Note: the PDK is modified. The flow below ran on IHP SG13G2 with a modified .lib file, in which the cells' delays, pin capacitances and power were randomly rescaled. The results are therefore not those of the original IHP SG13G2. The other PDK files (.lef, .gds, wire RC) are unchanged.

File: src/rtl/cpu_trace_buffer_if.sv
// Control, observation and read-port signals of the CPU execution-trace buffer.
// The CPU side / test driver uses master, the trace buffer uses slave.
interface cpu_trace_buffer_if #(
    parameter int PC_W   = 32,
    parameter int OP_W   = 6,
    parameter int DATA_W = 32,
    parameter int DEPTH  = 16
);
    localparam int CW = $clog2(DEPTH) + 1;

    logic              arm;
    logic              trig_mode;
    logic [OP_W-1:0]   trig_op;
    logic              sample_valid;
    logic [PC_W-1:0]   pc;
    logic [OP_W-1:0]   op;
    logic [DATA_W-1:0] data;
    logic              rd_en;

    logic              rd_valid;
    logic [PC_W-1:0]   rd_pc;
    logic [OP_W-1:0]   rd_op;
    logic [DATA_W-1:0] rd_data;
    logic [CW-1:0]     count;
    logic [1:0]        state;
    logic              triggered;
    logic              done;

    modport master (
        output arm, trig_mode, trig_op, sample_valid, pc, op, data, rd_en,
        input  rd_valid, rd_pc, rd_op, rd_data, count, state, triggered, done
    );

    modport slave (
        input  arm, trig_mode, trig_op, sample_valid, pc, op, data, rd_en,
        output rd_valid, rd_pc, rd_op, rd_data, count, state, triggered, done
    );
endinterface

File: src/rtl/cpu_trace_buffer.sv
// Execution-trace ring buffer: arm, trigger (immediate or opcode match), keep POST
// samples after the trigger, then drain oldest-first through a registered read port.
module cpu_trace_buffer #(
    parameter int PC_W   = 32,
    parameter int OP_W   = 6,
    parameter int DATA_W = 32,
    parameter int DEPTH  = 16,
    parameter int POST   = 4
) (
    input logic              clk,
    input logic              rst,
    cpu_trace_buffer_if.slave bus
);
    localparam int AW = $clog2(DEPTH);
    localparam int CW = AW + 1;
    localparam int EW = PC_W + OP_W + DATA_W;

    typedef enum logic [1:0] {
        IDLE    = 2'd0,
        ARMED   = 2'd1,
        CAPTURE = 2'd2,
        DONE    = 2'd3
    } state_e;

    state_e            state_q;
    logic [AW-1:0]     wp_q, wp_d;
    logic [CW-1:0]     count_q, count_d;
    logic [AW-1:0]     post_q;
    logic              triggered_q;
    logic              done_q;
    logic              rd_valid_q;
    logic [PC_W-1:0]   rd_pc_q;
    logic [OP_W-1:0]   rd_op_q;
    logic [DATA_W-1:0] rd_data_q;
    logic [EW-1:0]     mem_q [DEPTH];

    logic              writeEn;
    logic              trigHit;
    logic              readEn;
    logic [AW-1:0]     rdIdx;

    // A concurrent arm always wins: it discards the sample and drops any read.
    always_comb begin
        writeEn = ((state_q == ARMED) || (state_q == CAPTURE)) && bus.sample_valid && !bus.arm;
        trigHit = (state_q == ARMED) && writeEn && (!bus.trig_mode || (bus.op == bus.trig_op));
        readEn  = (state_q == DONE) && bus.rd_en && !bus.arm && (count_q != '0);
        rdIdx   = wp_q - count_q[AW-1:0];
        wp_d    = wp_q;
        count_d = count_q;
        if (writeEn) begin
            wp_d = wp_q + AW'(1);
            if (count_q != CW'(DEPTH)) begin
                count_d = count_q + CW'(1);
            end
        end else if (readEn) begin
            count_d = count_q - CW'(1);
        end
    end

    always_ff @(posedge clk) begin
        if (writeEn) begin
            mem_q[wp_q] <= {bus.pc, bus.op, bus.data};
        end
    end

    always_ff @(posedge clk) begin
        if (rst) begin
            state_q     <= IDLE;
            wp_q        <= '0;
            count_q     <= '0;
            post_q      <= '0;
            triggered_q <= 1'b0;
            done_q      <= 1'b0;
            rd_valid_q  <= 1'b0;
            rd_pc_q     <= '0;
            rd_op_q     <= '0;
            rd_data_q   <= '0;
        end else begin
            rd_valid_q <= 1'b0;
            if (bus.arm) begin
                state_q     <= ARMED;
                wp_q        <= '0;
                count_q     <= '0;
                post_q      <= '0;
                triggered_q <= 1'b0;
                done_q      <= 1'b0;
            end else begin
                wp_q    <= wp_d;
                count_q <= count_d;
                case (state_q)
                    ARMED: begin
                        if (trigHit) begin
                            triggered_q <= 1'b1;
                            if (POST == 0) begin
                                state_q <= DONE;
                                done_q  <= 1'b1;
                            end else begin
                                post_q  <= AW'(POST);
                                state_q <= CAPTURE;
                            end
                        end
                    end
                    CAPTURE: begin
                        // Gap cycles (no valid sample) leave the post counter alone.
                        if (writeEn) begin
                            post_q <= post_q - AW'(1);
                            if (post_q == AW'(1)) begin
                                state_q <= DONE;
                                done_q  <= 1'b1;
                            end
                        end
                    end
                    DONE: begin
                        if (readEn) begin
                            rd_valid_q                       <= 1'b1;
                            {rd_pc_q, rd_op_q, rd_data_q}    <= mem_q[rdIdx];
                        end
                    end
                    default: ;
                endcase
            end
        end
    end

    assign bus.state     = state_q;
    assign bus.count     = count_q;
    assign bus.triggered = triggered_q;
    assign bus.done      = done_q;
    assign bus.rd_valid  = rd_valid_q;
    assign bus.rd_pc     = rd_pc_q;
    assign bus.rd_op     = rd_op_q;
    assign bus.rd_data   = rd_data_q;
endmodule

File: src/flat_wrapper.sv
// flat-port wrapper written by rule: the top's interface ports become plain ports
module cpu_trace_buffer_flat 
#(
    parameter int PC_W   = 32,
    parameter int OP_W   = 6,
    parameter int DATA_W = 32,
    parameter int DEPTH  = 16,
    parameter int POST   = 4
)
  (clk, rst, bus_arm, bus_trig_mode, bus_trig_op, bus_sample_valid, bus_pc, bus_op, bus_data, bus_rd_en, bus_rd_valid, bus_rd_pc, bus_rd_op, bus_rd_data, bus_count, bus_state, bus_triggered, bus_done);
  cpu_trace_buffer_if #(.PC_W(PC_W), .OP_W(OP_W), .DATA_W(DATA_W), .DEPTH(DEPTH)) bus_i ();
  input logic clk;
  input logic rst;
  input wire logic [$bits(bus_i.arm)-1:0] bus_arm;
  input wire logic [$bits(bus_i.trig_mode)-1:0] bus_trig_mode;
  input wire logic [$bits(bus_i.trig_op)-1:0] bus_trig_op;
  input wire logic [$bits(bus_i.sample_valid)-1:0] bus_sample_valid;
  input wire logic [$bits(bus_i.pc)-1:0] bus_pc;
  input wire logic [$bits(bus_i.op)-1:0] bus_op;
  input wire logic [$bits(bus_i.data)-1:0] bus_data;
  input wire logic [$bits(bus_i.rd_en)-1:0] bus_rd_en;
  output wire logic [$bits(bus_i.rd_valid)-1:0] bus_rd_valid;
  output wire logic [$bits(bus_i.rd_pc)-1:0] bus_rd_pc;
  output wire logic [$bits(bus_i.rd_op)-1:0] bus_rd_op;
  output wire logic [$bits(bus_i.rd_data)-1:0] bus_rd_data;
  output wire logic [$bits(bus_i.count)-1:0] bus_count;
  output wire logic [$bits(bus_i.state)-1:0] bus_state;
  output wire logic [$bits(bus_i.triggered)-1:0] bus_triggered;
  output wire logic [$bits(bus_i.done)-1:0] bus_done;
  assign bus_i.arm = bus_arm;
  assign bus_i.trig_mode = bus_trig_mode;
  assign bus_i.trig_op = bus_trig_op;
  assign bus_i.sample_valid = bus_sample_valid;
  assign bus_i.pc = bus_pc;
  assign bus_i.op = bus_op;
  assign bus_i.data = bus_data;
  assign bus_i.rd_en = bus_rd_en;
  assign bus_rd_valid = bus_i.rd_valid;
  assign bus_rd_pc = bus_i.rd_pc;
  assign bus_rd_op = bus_i.rd_op;
  assign bus_rd_data = bus_i.rd_data;
  assign bus_count = bus_i.count;
  assign bus_state = bus_i.state;
  assign bus_triggered = bus_i.triggered;
  assign bus_done = bus_i.done;
  cpu_trace_buffer #(.PC_W(PC_W), .OP_W(OP_W), .DATA_W(DATA_W), .DEPTH(DEPTH), .POST(POST)) u_core (.clk(clk), .rst(rst), .bus(bus_i));
endmodule
File: config.mk
export PLATFORM = ihp-sg13g2
export DESIGN_NAME = cpu_trace_buffer_flat
export DESIGN_NICKNAME = d
export VERILOG_FILES = /design/src/rtl/cpu_trace_buffer_if.sv /design/src/rtl/cpu_trace_buffer.sv /design/src/flat_wrapper.sv
export SDC_FILE = /design/constraint.sdc
export NUM_CORES = 1
export LEC_CHECK = 0
export BUFFER_PORTS_ARGS = -buffer_cell sg13g2_buf_2
export CAP_MARGIN = 20
export CORE_MARGIN = 18
export CORE_UTILIZATION = 57
export DETAILED_ROUTE_END_ITERATION = 10
export GPL_TIMING_DRIVEN = 1
export HOLD_SLACK_MARGIN = 0.15
export LIB_FILES = /design/modified/sg13g2_stdcell_typ_1p20V_25C.lib
export PLACE_DENSITY_LB_ADDON = 0.3
export SYNTH_ARGS = -nofsm -noshare
export SYNTH_HDL_FRONTEND = slang
export SYNTH_SLANG_ARGS = --single-unit
File: constraint.sdc
create_clock -name clk -period 2.7 [get_ports clk]
set_input_delay 0.54 -clock clk [delete_from_list [all_inputs] [get_ports clk]]
set_output_delay 0.54 -clock clk [all_outputs]
set_load 0.01 [all_outputs]
File: ihp-sg13g2_excerpts/config.mk
# Excerpt of ihp-sg13g2/config.mk
# A value set with ?= is a default, which the design's own settings replace.
export DONT_USE_CELLS += \
sg13g2_lgcp_1 \
sg13g2_sighold \
sg13g2_slgcp_1 \
sg13g2_dfrbp_2
export CORE_MARGIN ?= 17.5
export PLACE_DENSITY ?= 0.65
export MIN_ROUTING_LAYER    ?= Metal2
export MAX_ROUTING_LAYER    ?= Metal5
File: ihp-sg13g2_excerpts/tech.lef
# Excerpt of ihp-sg13g2/lef/sg13g2_tech.lef
LAYER Metal2
  TYPE ROUTING ;
  DIRECTION VERTICAL ;
  PITCH 0.48 ;
  WIDTH 0.20 ;
END Metal2
LAYER Metal3
  TYPE ROUTING ;
  DIRECTION HORIZONTAL ;
  PITCH 0.42 ;
  WIDTH 0.20 ;
END Metal3
LAYER Metal4
  TYPE ROUTING ;
  DIRECTION VERTICAL ;
  PITCH 0.48 ;
  WIDTH 0.20 ;
END Metal4
LAYER Metal5
  TYPE ROUTING ;
  DIRECTION HORIZONTAL ;
  PITCH 0.42 ;
  WIDTH 0.20 ;
END Metal5
# Excerpt of ihp-sg13g2/lef/sg13g2_stdcell.lef
SITE CoreSite
  CLASS CORE ;
  SIZE 0.48 BY 3.78 ;
END CoreSite
File: ihp-sg13g2_excerpts/setRC.tcl
# Excerpt of ihp-sg13g2/setRC.tcl
# kohm/um and pF/um, for estimates until the routed wires are extracted.
set_layer_rc -layer Metal2 -resistance 2.53519E-03 -capacitance 1.69121E-04
set_layer_rc -layer Metal3 -resistance 1.54329E-03 -capacitance 1.82832E-04
set_layer_rc -layer Metal4 -resistance 6.31424E-04 -capacitance 1.66454E-04
set_layer_rc -layer Metal5 -resistance 6.84051E-04 -capacitance 8.57431E-05
set_wire_rc -signal -resistance 2.07259E-03 -capacitance 1.73072E-04
set_wire_rc -clock -resistance 2.48603E-03 -capacitance 1.44812E-04
File: ihp-sg13g2_excerpts/modified/cells.lib
/* modified .lib (not the original values) */
/* Excerpt of the modified library that the flow read. It holds, for a selection of cell families,
   the type with the most total area after synthesis of run 1. Some cells of the worst setup path
   after synthesis of run 1 are included. Delay tables are given for some arcs of that path, cut to
   the rows and columns near its slews and loads. Of an arc's conditions, only those that set its
   delay on the path are kept. Further tables are examples, with their first few index points only.
   Everything else is left out. */
/* /design/modified/sg13g2_stdcell_typ_1p20V_25C.lib (modified) */
library (sg13g2_stdcell_typ_1p20V_25C) {
  delay_model : table_lookup;
  capacitive_load_unit (1,pf);
  leakage_power_unit : "1pW";
  time_unit : "1ns";
  voltage_unit : "1V";
  nom_voltage : 1.2;
  power_lut_template (POWER_7x7ds1) {
    variable_1 : input_transition_time;
    variable_2 : total_output_net_capacitance;
  }
  lu_table_template (TIMING_DELAY_7x7ds1) {
    variable_1 : input_net_transition;
    variable_2 : total_output_net_capacitance;
  }
  power_lut_template (passive_POWER_7x1ds1) {
    variable_1 : input_transition_time;
  }
  cell (sg13g2_a21oi_1) {
    area : 9.072;
    pin (Y) {
      direction : "output";
      function : "!((A1*A2)+B1)";
      timing () {
        related_pin : "A2";
        timing_sense : negative_unate;
        timing_type : combinational;
        cell_fall (TIMING_DELAY_7x7ds1) {
          index_1 ("0.0966, 0.174, 0.3294");
          index_2 ("0.001, 0.0234");
          values ( \
            "0.11459, 0.277421", \
            "0.1445, 0.328518", \
            "0.186102, 0.412786" \
          );
        }
      }
    }
    pin (A1) {
      direction : "input";
      capacitance : 0.00235086;
      rise_capacitance : 0.00232902;
      fall_capacitance : 0.0023727;
    }
    pin (A2) {
      direction : "input";
      capacitance : 0.0023786;
      rise_capacitance : 0.00241474;
      fall_capacitance : 0.00234246;
    }
    pin (B1) {
      direction : "input";
      capacitance : 0.00224507;
      rise_capacitance : 0.00230006;
      fall_capacitance : 0.00219008;
    }
  }
  cell (sg13g2_a21oi_2) {
    area : 14.5152;
    cell_leakage_power : 240.393;
    pin (Y) {
      direction : "output";
      function : "!((A1*A2)+B1)";
    }
    pin (A1) {
      direction : "input";
      capacitance : 0.00453417;
      rise_capacitance : 0.00449133;
      fall_capacitance : 0.00457701;
    }
    pin (A2) {
      direction : "input";
      capacitance : 0.00474262;
      rise_capacitance : 0.00481366;
      fall_capacitance : 0.00467158;
    }
    pin (B1) {
      direction : "input";
      capacitance : 0.00439929;
      rise_capacitance : 0.00450969;
      fall_capacitance : 0.00428888;
    }
  }
  cell (sg13g2_and2_1) {
    area : 9.072;
    cell_leakage_power : 122.473;
    pin (X) {
      direction : "output";
      function : "(A*B)";
      timing () {
        related_pin : "A";
        timing_sense : positive_unate;
        timing_type : combinational;
        cell_rise (TIMING_DELAY_7x7ds1) {
          index_1 ("0.0186, 0.0966");
          index_2 ("0.001, 0.0234, 0.039");
          values ( \
            "0.0702754, 0.143187, 0.189512", \
            "0.104396, 0.17834, 0.224584" \
          );
        }
      }
    }
    pin (A) {
      direction : "input";
      capacitance : 0.00266969;
      rise_capacitance : 0.00267159;
      fall_capacitance : 0.00266778;
    }
    pin (B) {
      direction : "input";
      capacitance : 0.00266293;
      rise_capacitance : 0.00271897;
      fall_capacitance : 0.00260688;
    }
  }
  cell (sg13g2_buf_2) {
    area : 9.072;
    cell_leakage_power : 88.957;
    pin (X) {
      direction : "output";
      function : "A";
      timing () {
        related_pin : "A";
        timing_sense : positive_unate;
        timing_type : combinational;
        cell_fall (TIMING_DELAY_7x7ds1) {
          index_1 ("0.0186, 0.0966");
          index_2 ("0.001, 0.0468");
          values ( \
            "0.0659315, 0.132373", \
            "0.105115, 0.172961" \
          );
        }
      }
    }
    pin (A) {
      direction : "input";
      capacitance : 0.00230495;
      rise_capacitance : 0.00234344;
      fall_capacitance : 0.00226646;
    }
  }
  cell (sg13g2_dfrbpq_1) {
    area : 48.9888;
    cell_leakage_power : 403.308;
    pin (Q) {
      direction : "output";
      function : "IQ";
      timing () {
        related_pin : "CLK";
        timing_sense : non_unate;
        timing_type : rising_edge;
        cell_rise (TIMING_DELAY_7x7ds1) {
          index_1 ("0.0186, 0.0966, 0.174");
          index_2 ("0.001, 0.0234, 0.039");
          values ( \
            "0.193827, 0.274729, 0.328441", \
            "0.240415, 0.32203, 0.375886", \
            "0.272244, 0.35371, 0.407552" \
          );
        }
      }
    }
    pin (CLK) {
      direction : "input";
      capacitance : 0.00240962;
      rise_capacitance : 0.00258333;
      fall_capacitance : 0.00220696;
      internal_power () {
        rise_power (passive_POWER_7x1ds1) {
          index_1 ("0.0186, 0.0966");
          values ( \
            "0.00751182, 0.00724914" \
          );
        }
      }
    }
    pin (D) {
      direction : "input";
      capacitance : 0.00123507;
      rise_capacitance : 0.00122629;
      fall_capacitance : 0.00124386;
    }
    pin (RESET_B) {
      direction : "input";
      capacitance : 0.00442539;
      rise_capacitance : 0.00443403;
      fall_capacitance : 0.00441819;
    }
    ff (IQ,IQN) {
      clear : "RESET_B'";
      clocked_on : "CLK";
      next_state : "D";
    }
  }
  cell (sg13g2_inv_1) {
    area : 5.4432;
    cell_leakage_power : 35.2818;
    pin (Y) {
      direction : "output";
      function : "!(A)";
      timing () {
        related_pin : "A";
        timing_sense : negative_unate;
        timing_type : combinational;
        cell_rise (TIMING_DELAY_7x7ds1) {
          index_1 ("0.0186, 0.0966");
          index_2 ("0.001, 0.0234");
          values ( \
            "0.0273511, 0.112913", \
            "0.0529784, 0.169414" \
          );
        }
      }
    }
    pin (A) {
      direction : "input";
      capacitance : 0.0028101;
      rise_capacitance : 0.00286082;
      fall_capacitance : 0.0027594;
    }
  }
  cell (sg13g2_mux2_1) {
    area : 18.144;
    cell_leakage_power : 248.802;
    pin (X) {
      direction : "output";
      function : "(!S*A0)+(S*A1)";
      timing () {
        related_pin : "A0";
        timing_sense : positive_unate;
        timing_type : combinational;
        cell_rise (TIMING_DELAY_7x7ds1) {
          index_1 ("0.0186, 0.0966");
          index_2 ("0.001, 0.0234, 0.039");
          values ( \
            "0.0769849, 0.1458, 0.189055", \
            "0.111591, 0.18073, 0.22408" \
          );
        }
      }
      internal_power () {
        related_pin : "S";
        rise_power (POWER_7x7ds1) {
          index_1 ("0.0186, 0.0966, 0.174");
          index_2 ("0.001, 0.0234");
          values ( \
            "0.0105291, 0.0109705", \
            "0.0104231, 0.0108422", \
            "0.0103869, 0.0107239" \
          );
        }
      }
    }
    pin (A0) {
      direction : "input";
      capacitance : 0.00205761;
      rise_capacitance : 0.00208903;
      fall_capacitance : 0.00202618;
    }
    pin (A1) {
      direction : "input";
      capacitance : 0.00213461;
      rise_capacitance : 0.00216591;
      fall_capacitance : 0.00210332;
    }
    pin (S) {
      direction : "input";
      capacitance : 0.00373723;
      rise_capacitance : 0.00377148;
      fall_capacitance : 0.00370298;
    }
  }
  cell (sg13g2_nand2_1) {
    area : 7.2576;
    cell_leakage_power : 64.184;
    pin (Y) {
      direction : "output";
      function : "!(A*B)";
      timing () {
        related_pin : "A";
        timing_sense : negative_unate;
        timing_type : combinational;
        cell_rise (TIMING_DELAY_7x7ds1) {
          index_1 ("0.0186, 0.0966");
          index_2 ("0.001, 0.0234");
          values ( \
            "0.0247626, 0.0946777", \
            "0.0476391, 0.141169" \
          );
        }
      }
      internal_power () {
        related_pin : "B";
        rise_power (POWER_7x7ds1) {
          index_1 ("0.0186, 0.0966");
          index_2 ("0.001, 0.0234");
          values ( \
            "0.00241687, 0.00259967", \
            "0.00222786, 0.00243101" \
          );
        }
      }
    }
    pin (A) {
      direction : "input";
      capacitance : 0.00308795;
      rise_capacitance : 0.00313257;
      fall_capacitance : 0.00304332;
    }
    pin (B) {
      direction : "input";
      capacitance : 0.00318659;
      rise_capacitance : 0.00331275;
      fall_capacitance : 0.00306041;
    }
  }
  cell (sg13g2_nor2_1) {
    area : 7.2576;
    cell_leakage_power : 59.7049;
    pin (Y) {
      direction : "output";
      function : "!(A+B)";
    }
    pin (A) {
      direction : "input";
      capacitance : 0.00228051;
      rise_capacitance : 0.00225914;
      fall_capacitance : 0.00230189;
    }
    pin (B) {
      direction : "input";
      capacitance : 0.00218929;
      rise_capacitance : 0.00224458;
      fall_capacitance : 0.00213401;
    }
  }
  cell (sg13g2_nor4_2) {
    area : 21.7728;
    pin (Y) {
      direction : "output";
      function : "!(A+B+C+D)";
      timing () {
        related_pin : "A";
        timing_sense : negative_unate;
        timing_type : combinational;
        cell_rise (TIMING_DELAY_7x7ds1) {
          index_1 ("0.0186, 0.0966");
          index_2 ("0.001, 0.0468, 0.078");
          values ( \
            "0.176814, 0.613921, 0.907085", \
            "0.217289, 0.655271, 0.949488" \
          );
        }
      }
    }
    pin (A) {
      direction : "input";
      capacitance : 0.00431916;
      rise_capacitance : 0.00426926;
      fall_capacitance : 0.00436905;
    }
    pin (B) {
      direction : "input";
      capacitance : 0.00428787;
      rise_capacitance : 0.00427486;
      fall_capacitance : 0.00430088;
    }
    pin (C) {
      direction : "input";
      capacitance : 0.00425404;
      rise_capacitance : 0.00427511;
      fall_capacitance : 0.00423298;
    }
    pin (D) {
      direction : "input";
      capacitance : 0.00415048;
      rise_capacitance : 0.00428901;
      fall_capacitance : 0.00401194;
    }
  }
  cell (sg13g2_o21ai_1) {
    area : 9.072;
    cell_leakage_power : 138.038;
    pin (Y) {
      direction : "output";
      function : "!((A1+A2)*B1)";
      timing () {
        related_pin : "A1";
        timing_sense : negative_unate;
        timing_type : combinational;
        cell_rise (TIMING_DELAY_7x7ds1) {
          index_1 ("0.0186, 0.0966");
          index_2 ("0.001, 0.0234, 0.039");
          values ( \
            "0.0782046, 0.261644, 0.387251", \
            "0.111558, 0.299557, 0.425496" \
          );
        }
      }
    }
    pin (A1) {
      direction : "input";
      capacitance : 0.00364127;
      rise_capacitance : 0.00374131;
      fall_capacitance : 0.00354123;
    }
    pin (A2) {
      direction : "input";
      capacitance : 0.00360785;
      rise_capacitance : 0.00380974;
      fall_capacitance : 0.00340595;
    }
    pin (B1) {
      direction : "input";
      capacitance : 0.0034664;
      rise_capacitance : 0.00356359;
      fall_capacitance : 0.00336921;
    }
  }
  cell (sg13g2_or3_1) {
    area : 12.7008;
    cell_leakage_power : 113.388;
    pin (X) {
      direction : "output";
      function : "(A+B+C)";
      timing () {
        related_pin : "A";
        timing_sense : positive_unate;
        timing_type : combinational;
        cell_rise (TIMING_DELAY_7x7ds1) {
          index_1 ("0.0186, 0.0966, 0.174");
          index_2 ("0.001, 0.0234, 0.039");
          values ( \
            "0.0690753, 0.141451, 0.18822", \
            "0.112823, 0.18562, 0.232347", \
            "0.142566, 0.216532, 0.263218" \
          );
        }
      }
    }
    pin (A) {
      direction : "input";
      capacitance : 0.00254235;
      rise_capacitance : 0.00255271;
      fall_capacitance : 0.00253199;
    }
    pin (B) {
      direction : "input";
      capacitance : 0.00247708;
      rise_capacitance : 0.00251309;
      fall_capacitance : 0.00244106;
    }
    pin (C) {
      direction : "input";
      capacitance : 0.00235502;
      rise_capacitance : 0.0024494;
      fall_capacitance : 0.00226064;
    }
  }
  cell (sg13g2_tiehi) {
    area : 7.2576;
    cell_leakage_power : 42.9689;
    pin (L_HI) {
      direction : "output";
      function : "1";
    }
  }
  cell (sg13g2_xnor2_1) {
    area : 14.5152;
    cell_leakage_power : 130.494;
    pin (Y) {
      direction : "output";
      function : "!(A^B)";
    }
    pin (A) {
      direction : "input";
      capacitance : 0.00500339;
      rise_capacitance : 0.00503293;
      fall_capacitance : 0.00497385;
    }
    pin (B) {
      direction : "input";
      capacitance : 0.0045286;
      rise_capacitance : 0.00454755;
      fall_capacitance : 0.00450964;
    }
  }
  cell (sg13g2_xor2_1) {
    area : 14.5152;
    pin (X) {
      direction : "output";
      function : "(A^B)";
      timing () {
        related_pin : "B";
        timing_sense : positive_unate;
        timing_type : combinational;
        when : "!A";
        cell_fall (TIMING_DELAY_7x7ds1) {
          index_1 ("0.0186, 0.0966");
          index_2 ("0.001, 0.0234");
          values ( \
            "0.0955381, 0.167414", \
            "0.13237, 0.20595" \
          );
        }
      }
    }
    pin (A) {
      direction : "input";
      capacitance : 0.00511329;
      rise_capacitance : 0.00517415;
      fall_capacitance : 0.00505242;
    }
    pin (B) {
      direction : "input";
      capacitance : 0.00457069;
      rise_capacitance : 0.00464293;
      fall_capacitance : 0.00449846;
    }
  }
}
The following results are with the modified .lib, not the original.
# Cells and area after synthesis of run 1, for the excerpt's cell types
# synth_cell_usage
cell_type	n	area_um2
dfrbpq_1	1208	59178.5
mux2_1	1124	20393.9
nand2_1	1135	8237.4
buf_2	268	2431.3
a21oi_2	71	1030.6
or3_1	70	889.1
a21oi_1	76	689.5
and2_1	71	644.1
nor2_1	31	225.0
xnor2_1	14	203.2
xor2_1	10	145.2
o21ai_1	8	72.6
inv_1	8	43.5
nor4_2	2	43.5
tiehi	1	7.3
other types (22)	1477	14816.4
all cells	5574	109050.8

# Worst setup path after synthesis of run 1, arc by arc
# OpenSTA, ideal clock, no wires.
# synth_path_start
kind	input -> register
input_arrival_ns	0.5400
# synth_arcs
cell_type	pins	edge_in_out	in_slew_ns	load_pF	arc_delay_ns
buf_2	A -> X	fall -> fall	0.0000	0.0187	0.0821
xor2_1	B -> X	fall -> fall	0.0441	0.0044	0.1185
nor4_2	A -> Y	fall -> rise	0.0617	0.0081	0.2673
a21oi_2	A2 -> Y	rise -> fall	0.2112	0.0063	0.1696
nor4_1	D -> Y	fall -> rise	0.0959	0.0046	0.2200
xnor2_1	B -> Y	rise -> rise	0.2307	0.0024	0.1618
a21oi_1	A2 -> Y	rise -> fall	0.1008	0.0012	0.1180
# synth_path_end
t_arrival_ns	1.6772
t_required_ns	2.5356
path_slack_ns	0.8584

The following results are with the modified .lib, not the original.
==> results.json, run 1 <==
{
  "status": "finished with violations",
  "violations": "fanout limit",
  "fin_crit_sh": 0.9351,
  "place_hpwl_mm": 171.7,
  "numClockSinks": 1208,
  "fmax_ghz": 0.3961,
  "min_from": "bus_data[13]",
  "htree_levels": 5,
  "drt_iter0_markers": 2537,
  "p_leak_nw": 3412,
  "io_buffers": 161,
  "finalSetupViolations": 0,
  "grt_overflow": 0,
  "num_rows": 115,
  "dieWidth_um": 473.4,
  "tightestPinTransition_ns": 0.5523,
  "firstDrtPassIters": 5,
  "cts.reportedPaths.clkPinSlew_ns": 0.03,
  "ys_types": 37,
  "grt_pass1_wl_mm": 345.2,
  "ys_ff_latch": 1208,
  "vdd_drop_max_mv": 12.19,
  "final_nets": 7470,
  "drive_above_1_share": 0.08857,
  "cp.required_ns": 2.99,
  "crit_path_start": "u_core.bus.count[1]",
  "start_util": 0.5743,
  "rsz0062_at_grt": "false",
  "clk_path_buf_depth": 4,
  "grt_usage": 0.1301,
  "core_area_mm2": 0.1899,
  "crit_path_max_fanout": 8,
  "critPathCaptureType": "flip-flop",
  "fin_skew_ns": 0.01412,
  "io_pins": 162,
  "syn_inst": 5574,
  "die_area_mm2": 0.2241,
  "cts_tree": "built",
  "syn_area_mm2": 0.1091,
  "drv_cap": 0,
  "drtAntennaViolNets": 0,
  "hold_violations": 0,
  "fanout_violations": 1,
  "drt-total-wl_mm": 229.7,
  "nWellTaps": 0,
  "gp_congestion": 0.4708,
  "numCtsBuffers": 200,
  "cts_root_buf": "buf_16",
  "hold_path.class": "input pin to flip-flop",
  "path_class": "flip-flop to flip-flop",
  "power_density_mw_per_mm2": 250.1,
  "clock_latency_ns": 0.44,
  "post-route-min-period_ns": 2.525,
  "r2r_start": "u_core.bus.count[1]",
  "num_antenna_cells": 0,
  "avgRoutedWirePerCell_um": 31.07,
  "grt_pass1_vias": 45740,
  "synth-seq-area-share": 0.5427,
  "cp-start-kind": "flip-flop",
  "area_delta_synth_final_pct": 18.98,
  "hold_buffers": 0,
  "die_h_um": 473.4,
  "antenna_found_initial": 1,
  "slew_violations": 0,
  "slew-limit-headroom": 0.7797,
  "worstPathArrival_ns": 2.82,
  "tns_ns": 0,
  "ys_warn_count": 1,
  "fin_cells": 7395,
  "vias": 44720,
  "grt_max_degree": 17,
  "avgSynthCellArea_um2": 19.56,
  "fillers": 8513,
  "dpl.cell_count": 7183,
  "drc_errors": 0,
  "vias_per_cell": 6.048
}
[cell usage after synthesis]
cell type	count	area, um2
nor3_1	7	63.50
nand4_1	280	3048
and4_1	1	14.52
nand3_1	569	5162
mux2_1	1124	20390
nand2b_1	279	2531
o21ai_1	8	72.58
buf_2	268	2431
nor2_2	1	10.89
and3_1	2	25.40
nor4_1	3	32.66
nor2_1	31	225.0
or4_1	1	14.52
nor3_2	1	16.33
tiehi	1	7.258
a221oi_1	4	58.06
and2_1	71	644.1
buf_16	9	408.2
buf_8	30	707.6
a22oi_1	1	10.85
inv_1	8	43.55
a21oi_2	71	1031
nand2_1	1135	8237
nor2b_2	2	25.40
or3_1	70	889.1
xor2_1	10	145.2
a21o_1	2	25.40
buf_1	197	1430
nor4_2	2	43.55
nand2b_2	1	14.52
dfrbpq_1	1208	59180
nand3b_1	4	50.80
xnor2_1	14	203.2
a21o_2	1	14.52
buf_4	75	1089
a21oi_1	76	689.5
nor2b_1	7	63.50
[flip-flops by register name, summed over array words and instances, names as in the netlist]
| signal | count |
|---|---|
| u_core.mem_q | 1120 |
| u_core.bus.rd_data | 32 |
| u_core.bus.rd_pc | 32 |
| u_core.bus.rd_op | 6 |
| u_core.bus.count | 5 |
| u_core.post_q | 4 |
| u_core.wp_q | 4 |
| u_core.bus.state | 2 |
| u_core.bus.done | 1 |
| u_core.bus.rd_valid | 1 |
| u_core.bus.triggered | 1 |
[repair_timing]
action | 4_1_cts | 5_1_grt
setup endpoints to repair | 0 | 7
setup buffers | 0 | 3
resized for setup | 0 | 3
[routing by layer]
| layer | global-route usage | vias to the layer above | routed length (um) |
|---|---|---|---|
| Metal5 | 0.0006356 | - | 420 |
| Metal2 | 0.3187 | 20670 | 118400 |
| Metal3 | 0.2054 | 1526 | 99900 |
| Metal1 | - | 22500 | - |
| Metal4 | 0.006684 | 22 | 10960 |
[placed cells by master (no fill, tap or decap), types with 2 or more instances in the layout]
cell and n:
xor2_1 10, xnor2_1 14, inv_1 8, and2_1 71, nor4_1 3, nor3_1 7
dfrbpq_1 1208, nand4_1 280, a221oi_1 4, buf_2 297, nor2_1 31, nor4_2 2
tiehi 1208, a21o_1 2, buf_4 30, nand3b_1 4, mux2_1 1123, a21oi_2 72
buf_1 619, buf_16 209, nor2b_2 2, o21ai_1 8, a21oi_1 75, nand2b_1 279
nand2_1 1135, buf_8 38, nand3_1 569, and3_1 2, or3_1 70, nor2b_1 7
[cell type report]
type | instances | area, um2 | area share
multi-input cells | 3778 | 43760 | 0.3373
repair buffers | 984 | 8519 | 0.06565
tie cells | 1208 | 8767 | 0.06757
flip-flops and latches | 1208 | 59180 | 0.4561
clock buffers | 209 | 9480 | 0.07306
inverters | 8 | 43.55 | 0.0003356
[cells by family after synthesis]
kind of cell,share of synthesized area
buf+inv,0.05602
mux,0.1870
flops,0.5427
compound gates,0.01744
simple gates,0.1936
other cells,0.00006655
xor+xnor,0.003195
[where the power goes]
group / internal (mW) / total, mW / switching, mW
Sequential: 16.8 / 16.9 / 0.126
Combinational: 0.524 / 1.35 / 0.822
Clock: 9.11 / 14.2 / 5.09
Total: 26.4 / 32.4 / 6.04
[stage by stage]
stage	setup WS (ns)	total power, mW	util	hold slack (ns)	instance area [um2]
6_report	0.1752	32.45	0.6833	0.3124	129800
5_1_grt	0.03072	33.24	0.6833	0.1921	129800
4_1_cts	0.1109	32.38	0.6832	0.2176	129700
3_5_place_dp	0.07310	18.32	0.6332	0.3540	120200
3_3_place_gp	0.1266	18.29	0.6332	0.3519	120200
2_1_floorplan	0.8584	17.94	-	0.3401	117800
[worst max-delay path: stages, from the launching register on]
cell and delay (ns):
dfrbpq_1 0.27, buf_1 0.17, nand2b_1 0.14, a21oi_2 0.16
xor2_1 0.23, buf_1 0.26, buf_1 0.24, buf_1 0.30
nand4_1 0.24, a21oi_2 0.21, or3_1 0.14
[path summary, 6_finish.rpt]
kind / endpoint / slack (ns) / cells past startpoint
worst max-delay path: u_core.bus.rd_data[28] / 0.18 / 10
worst min-delay path: u_core.mem_q[2][13] / 0.31 / 2
worst max register to register: u_core.bus.rd_data[28] / 0.18 / 10
worst min register to register: u_core.mem_q[5][1] / 0.36 / 1
Power figures use the tool's default switching activity.
==> run 2: changes to the inputs <==
- ABC_AREA: not set -> 1
- CORE_MARGIN: 18 -> not set
- SLEW_MARGIN: not set -> 15
The following results are with the modified .lib, not the original.
==> run 2 against run 1 <==
  * The flow still finishes with violations (fanout limit)
  * Hold slack better by 0.015 ns
  * Critical endpoint is now u_core.bus.rd_data[12]
  * Highest routed layer unchanged
  * Critical path depth increased by 3
  * Clock power is essentially flat
  * Largest cell class unchanged
==> results.json, run 2 <==
{
  "status": "finished with violations",
  "violations": "fanout limit",
  "r2r_setup_slack_ns": 0.21,
  "clk_path_buf_depth": 4,
  "whs_ns": 0.3269,
  "numCtsBuffers": 200,
  "fin_skew_ns": 0.01203,
  "cp-start-kind": "flip-flop",
  "vias_per_cell": 5.646,
  "firstDrtPassIters": 5,
  "numClockSinks": 1208,
  "p_leak_nw": 3696,
  "min_from": "bus_pc[6]",
  "htree_levels": 5,
  "p_int_mw": 26.76,
  "cts_root_buf": "buf_16",
  "cts_tree": "built",
  "seq_power_share": 0.510,
  "place_hpwl_mm": 161.1,
  "power_density_mw_per_mm2": 253.0,
  "io_buffers": 161,
  "power_frac_clock": 0.428,
  "io_pins": 162,
  "path_class": "flip-flop to flip-flop",
  "total_power_mw": 33.15,
  "antenna_found_initial": 0,
  "use_metal2": 0.2879,
  "start_util": 0.5733,
  "drtAntennaViolNets": 0,
  "fillers": 9184,
  "use_metal3": 0.1888,
  "hold_violations": 0,
  "gr-usage-metal4": 0.002342,
  "clock_latency_ns": 0.44,
  "grt_pass1_wl_mm": 327.6,
  "synth-seq-area-share": 0.5256,
  "syn_inst": 6215,
  "yosys.area.top_type": "dfrbpq_1",
  "yosys.area.top_type_share": 0.5256,
  "gp_congestion": 0.4833,
  "die_h_um": 479.4,
  "post_cts_resized": 0,
  "reg2reg_depth": 13,
  "synthTopCellsByArea": "dfrbpq_1 53%, mux2_1 11%, o21ai_1 11%",
  "synth.most_common_cell": "nand2_1",
  "combPwrFrac": 0.062,
  "cts.reportedPaths.clkPinSlew_ns": 0.03,
  "core_area_mm2": 0.1964,
  "die_area_mm2": 0.2298,
  "switchingPower_mw": 6.386,
  "drv_cap": 0,
  "ys_warn_count": 1,
  "crit_path_start": "u_core.wp_q[0]",
  "min_path_cells": 3,
  "layout_commonest_cell": "nand2_1",
  "avgSynthCellArea_um2": 18.11,
  "final_nets": 8228,
  "r2r_start": "u_core.wp_q[0]",
  "ys_ff_latch": 1208,
  "final_area_mm2": 0.1310,
  "slew-limit-headroom": 0.8021,
  "area_delta_synth_final_pct": 16.38,
  "dieWidth_um": 479.4,
  "drt-total-wl_mm": 213.5,
  "slew_violations": 0,
  "num_rows": 117,
  "vias": 46040,
  "crit_path_max_fanout": 8,
  "cp.required_ns": 3.00,
  "finalSetupViolations": 0,
  "worstReg2RegEnd": "u_core.bus.rd_data[12]",
  "fanout_violations": 1,
  "avgRoutedWirePerCell_um": 26.18,
  "grt_overflow": 0,
  "ys_types": 27,
  "swShare": 0.1926,
  "endpoint": "u_core.bus.rd_data[12]",
  "grt_usage": 0.1176,
  "mostFrequentLayoutCells": "1,439 x nand2_1, 1,352 x o21ai_1, 1,208 x dfrbpq_1, 1,208 x tiehi, 701 x buf_1",
  "grt_busiest_layer": "Metal2",
  "drt_iter0_markers": 2336,
  "vdd_drop_max_mv": 14.29,
  "drc_errors": 0,
  "nWellTaps": 0,
  "regMostFlops": "u_core.mem_q",
  "post-route-min-period_ns": 2.488,
  "worstPathArrival_ns": 2.78,
  "hold_path.class": "input pin to flip-flop",
  "drive_above_1_share": 0.1445,
  "critPathCaptureType": "flip-flop",
  "synthTopCellsByCount": "1,439 x nand2_1, 1,352 x o21ai_1, 1,208 x dfrbpq_1, 700 x mux2_1, 443 x nand2_2",
  "syn_area_mm2": 0.1126,
  "rsz0062_at_grt": "false",
  "grt_pass1_vias": 46910,
  "fin_crit_sh": 0.9214,
  "fmax_ghz": 0.4019,
  "tightestPinTransition_ns": 0.4961,
  "place_area_mm2": 0.1215,
  "ys.flop_type": "dfrbpq_1",
  "grt_max_degree": 17,
  "largest_reg_flops": 1120
}
run 2: changes by cell type after synthesis, sizes merged, moves of 15 or more:
cell,before,now
and2,71,0
or3,70,0
a21oi,147,1
mux2,1124,700
inv,8,327
nor2,32,17
o21ai,8,1352
nand4,280,1
nand3,569,88
buf,579,543
nand2b,280,74
nand2,1135,1882
run 2: stage by stage:
stage / instances / setup WS (ns) / setup TNS [ns] / utilization
6_report: 8154 / 0.2121 / 0 / 0.6672
5_1_grt: 8153 / 0.06446 / 0 / 0.6672
4_1_cts: 8153 / 0.2631 / 0 / 0.6672
3_5_place_dp: 7940 / -0.05009 / -0.2449 / 0.6186
3_3_place_gp: 7938 / 0.02360 / 0 / 0.6185
2_1_floorplan: 7422 / 0.9670 / 0 / -
run 2: how the worst min path moves through the flow:
stage                                      end  slack [ns]
after floorplan            u_core.mem_q[11][0]        0.33
after detailed placement   u_core.mem_q[2][17]        0.34
after global placement    u_core.mem_q[15][56]        0.34
after global routing      u_core.mem_q[10][44]        0.26
final                     u_core.mem_q[10][44]        0.33
after CTS                 u_core.mem_q[10][44]        0.24
run 2: worst max-delay path, cell delays in order, from the launching register on:
cell      delay, ns
dfrbpq_1       0.34
nor2_2         0.16
nand2b_2       0.14
o21ai_1        0.10
xor2_1         0.36
buf_2          0.29
buf_1          0.28
buf_1          0.28
nand2_1        0.14
nand2_2        0.06
nand2_2        0.05
nand3_1        0.06
nand2b_2       0.06
inv_2          0.03
run 2: layout make-up:
type                       count  area (um2)  area share
tie                         1208        8767     0.06691
timing repair buffer        1065        9087     0.06935
inverter                     327        1967     0.01501
sequential                  1208       59180      0.4517
clock buffer                 209        9480     0.07236
multi-input combinational   4136       42540      0.3247
antenna                        1       5.443  0.00004154
run 2: per-layer routing:
| metal | routed length [um] | vias up |
|---|---|---|
| Metal1 | - | 24010 |
| Metal2 | 113200 | 21090 |
| Metal3 | 93690 | 933 |
| Metal4 | 6524 | 10 |
| Metal5 | 84 | - |
run 2: logic make-up after synthesis:
| group | Yosys count | synth area share |
|---|---|---|
| flops | 1208 | 0.5256 |
| buf+inv | 870 | 0.09646 |
| compound gates | 1356 | 0.1094 |
| other cells | 1 | 0.00006447 |
| mux | 700 | 0.1128 |
| simple gates | 2066 | 0.1538 |
| xor+xnor | 14 | 0.001805 |
run 2: power by group through the flow:
stage	Sequential [mW]	Combinational [mW]	Clock (mW)
floorplan	17.0	1.70	0
global placement	17.0	1.97	0
detailed placement	17.0	2.01	0
CTS	16.9	2.03	14.2
global route	16.9	2.27	14.9
finish	16.9	2.07	14.2
run 2: timing repair:
| action | CTS | global route |
|---|---|---|
| hold buffers | 0 | 0 |
| setup buffers | 4 | 0 |
| endpoints found under the setup margin | 20 | 0 |
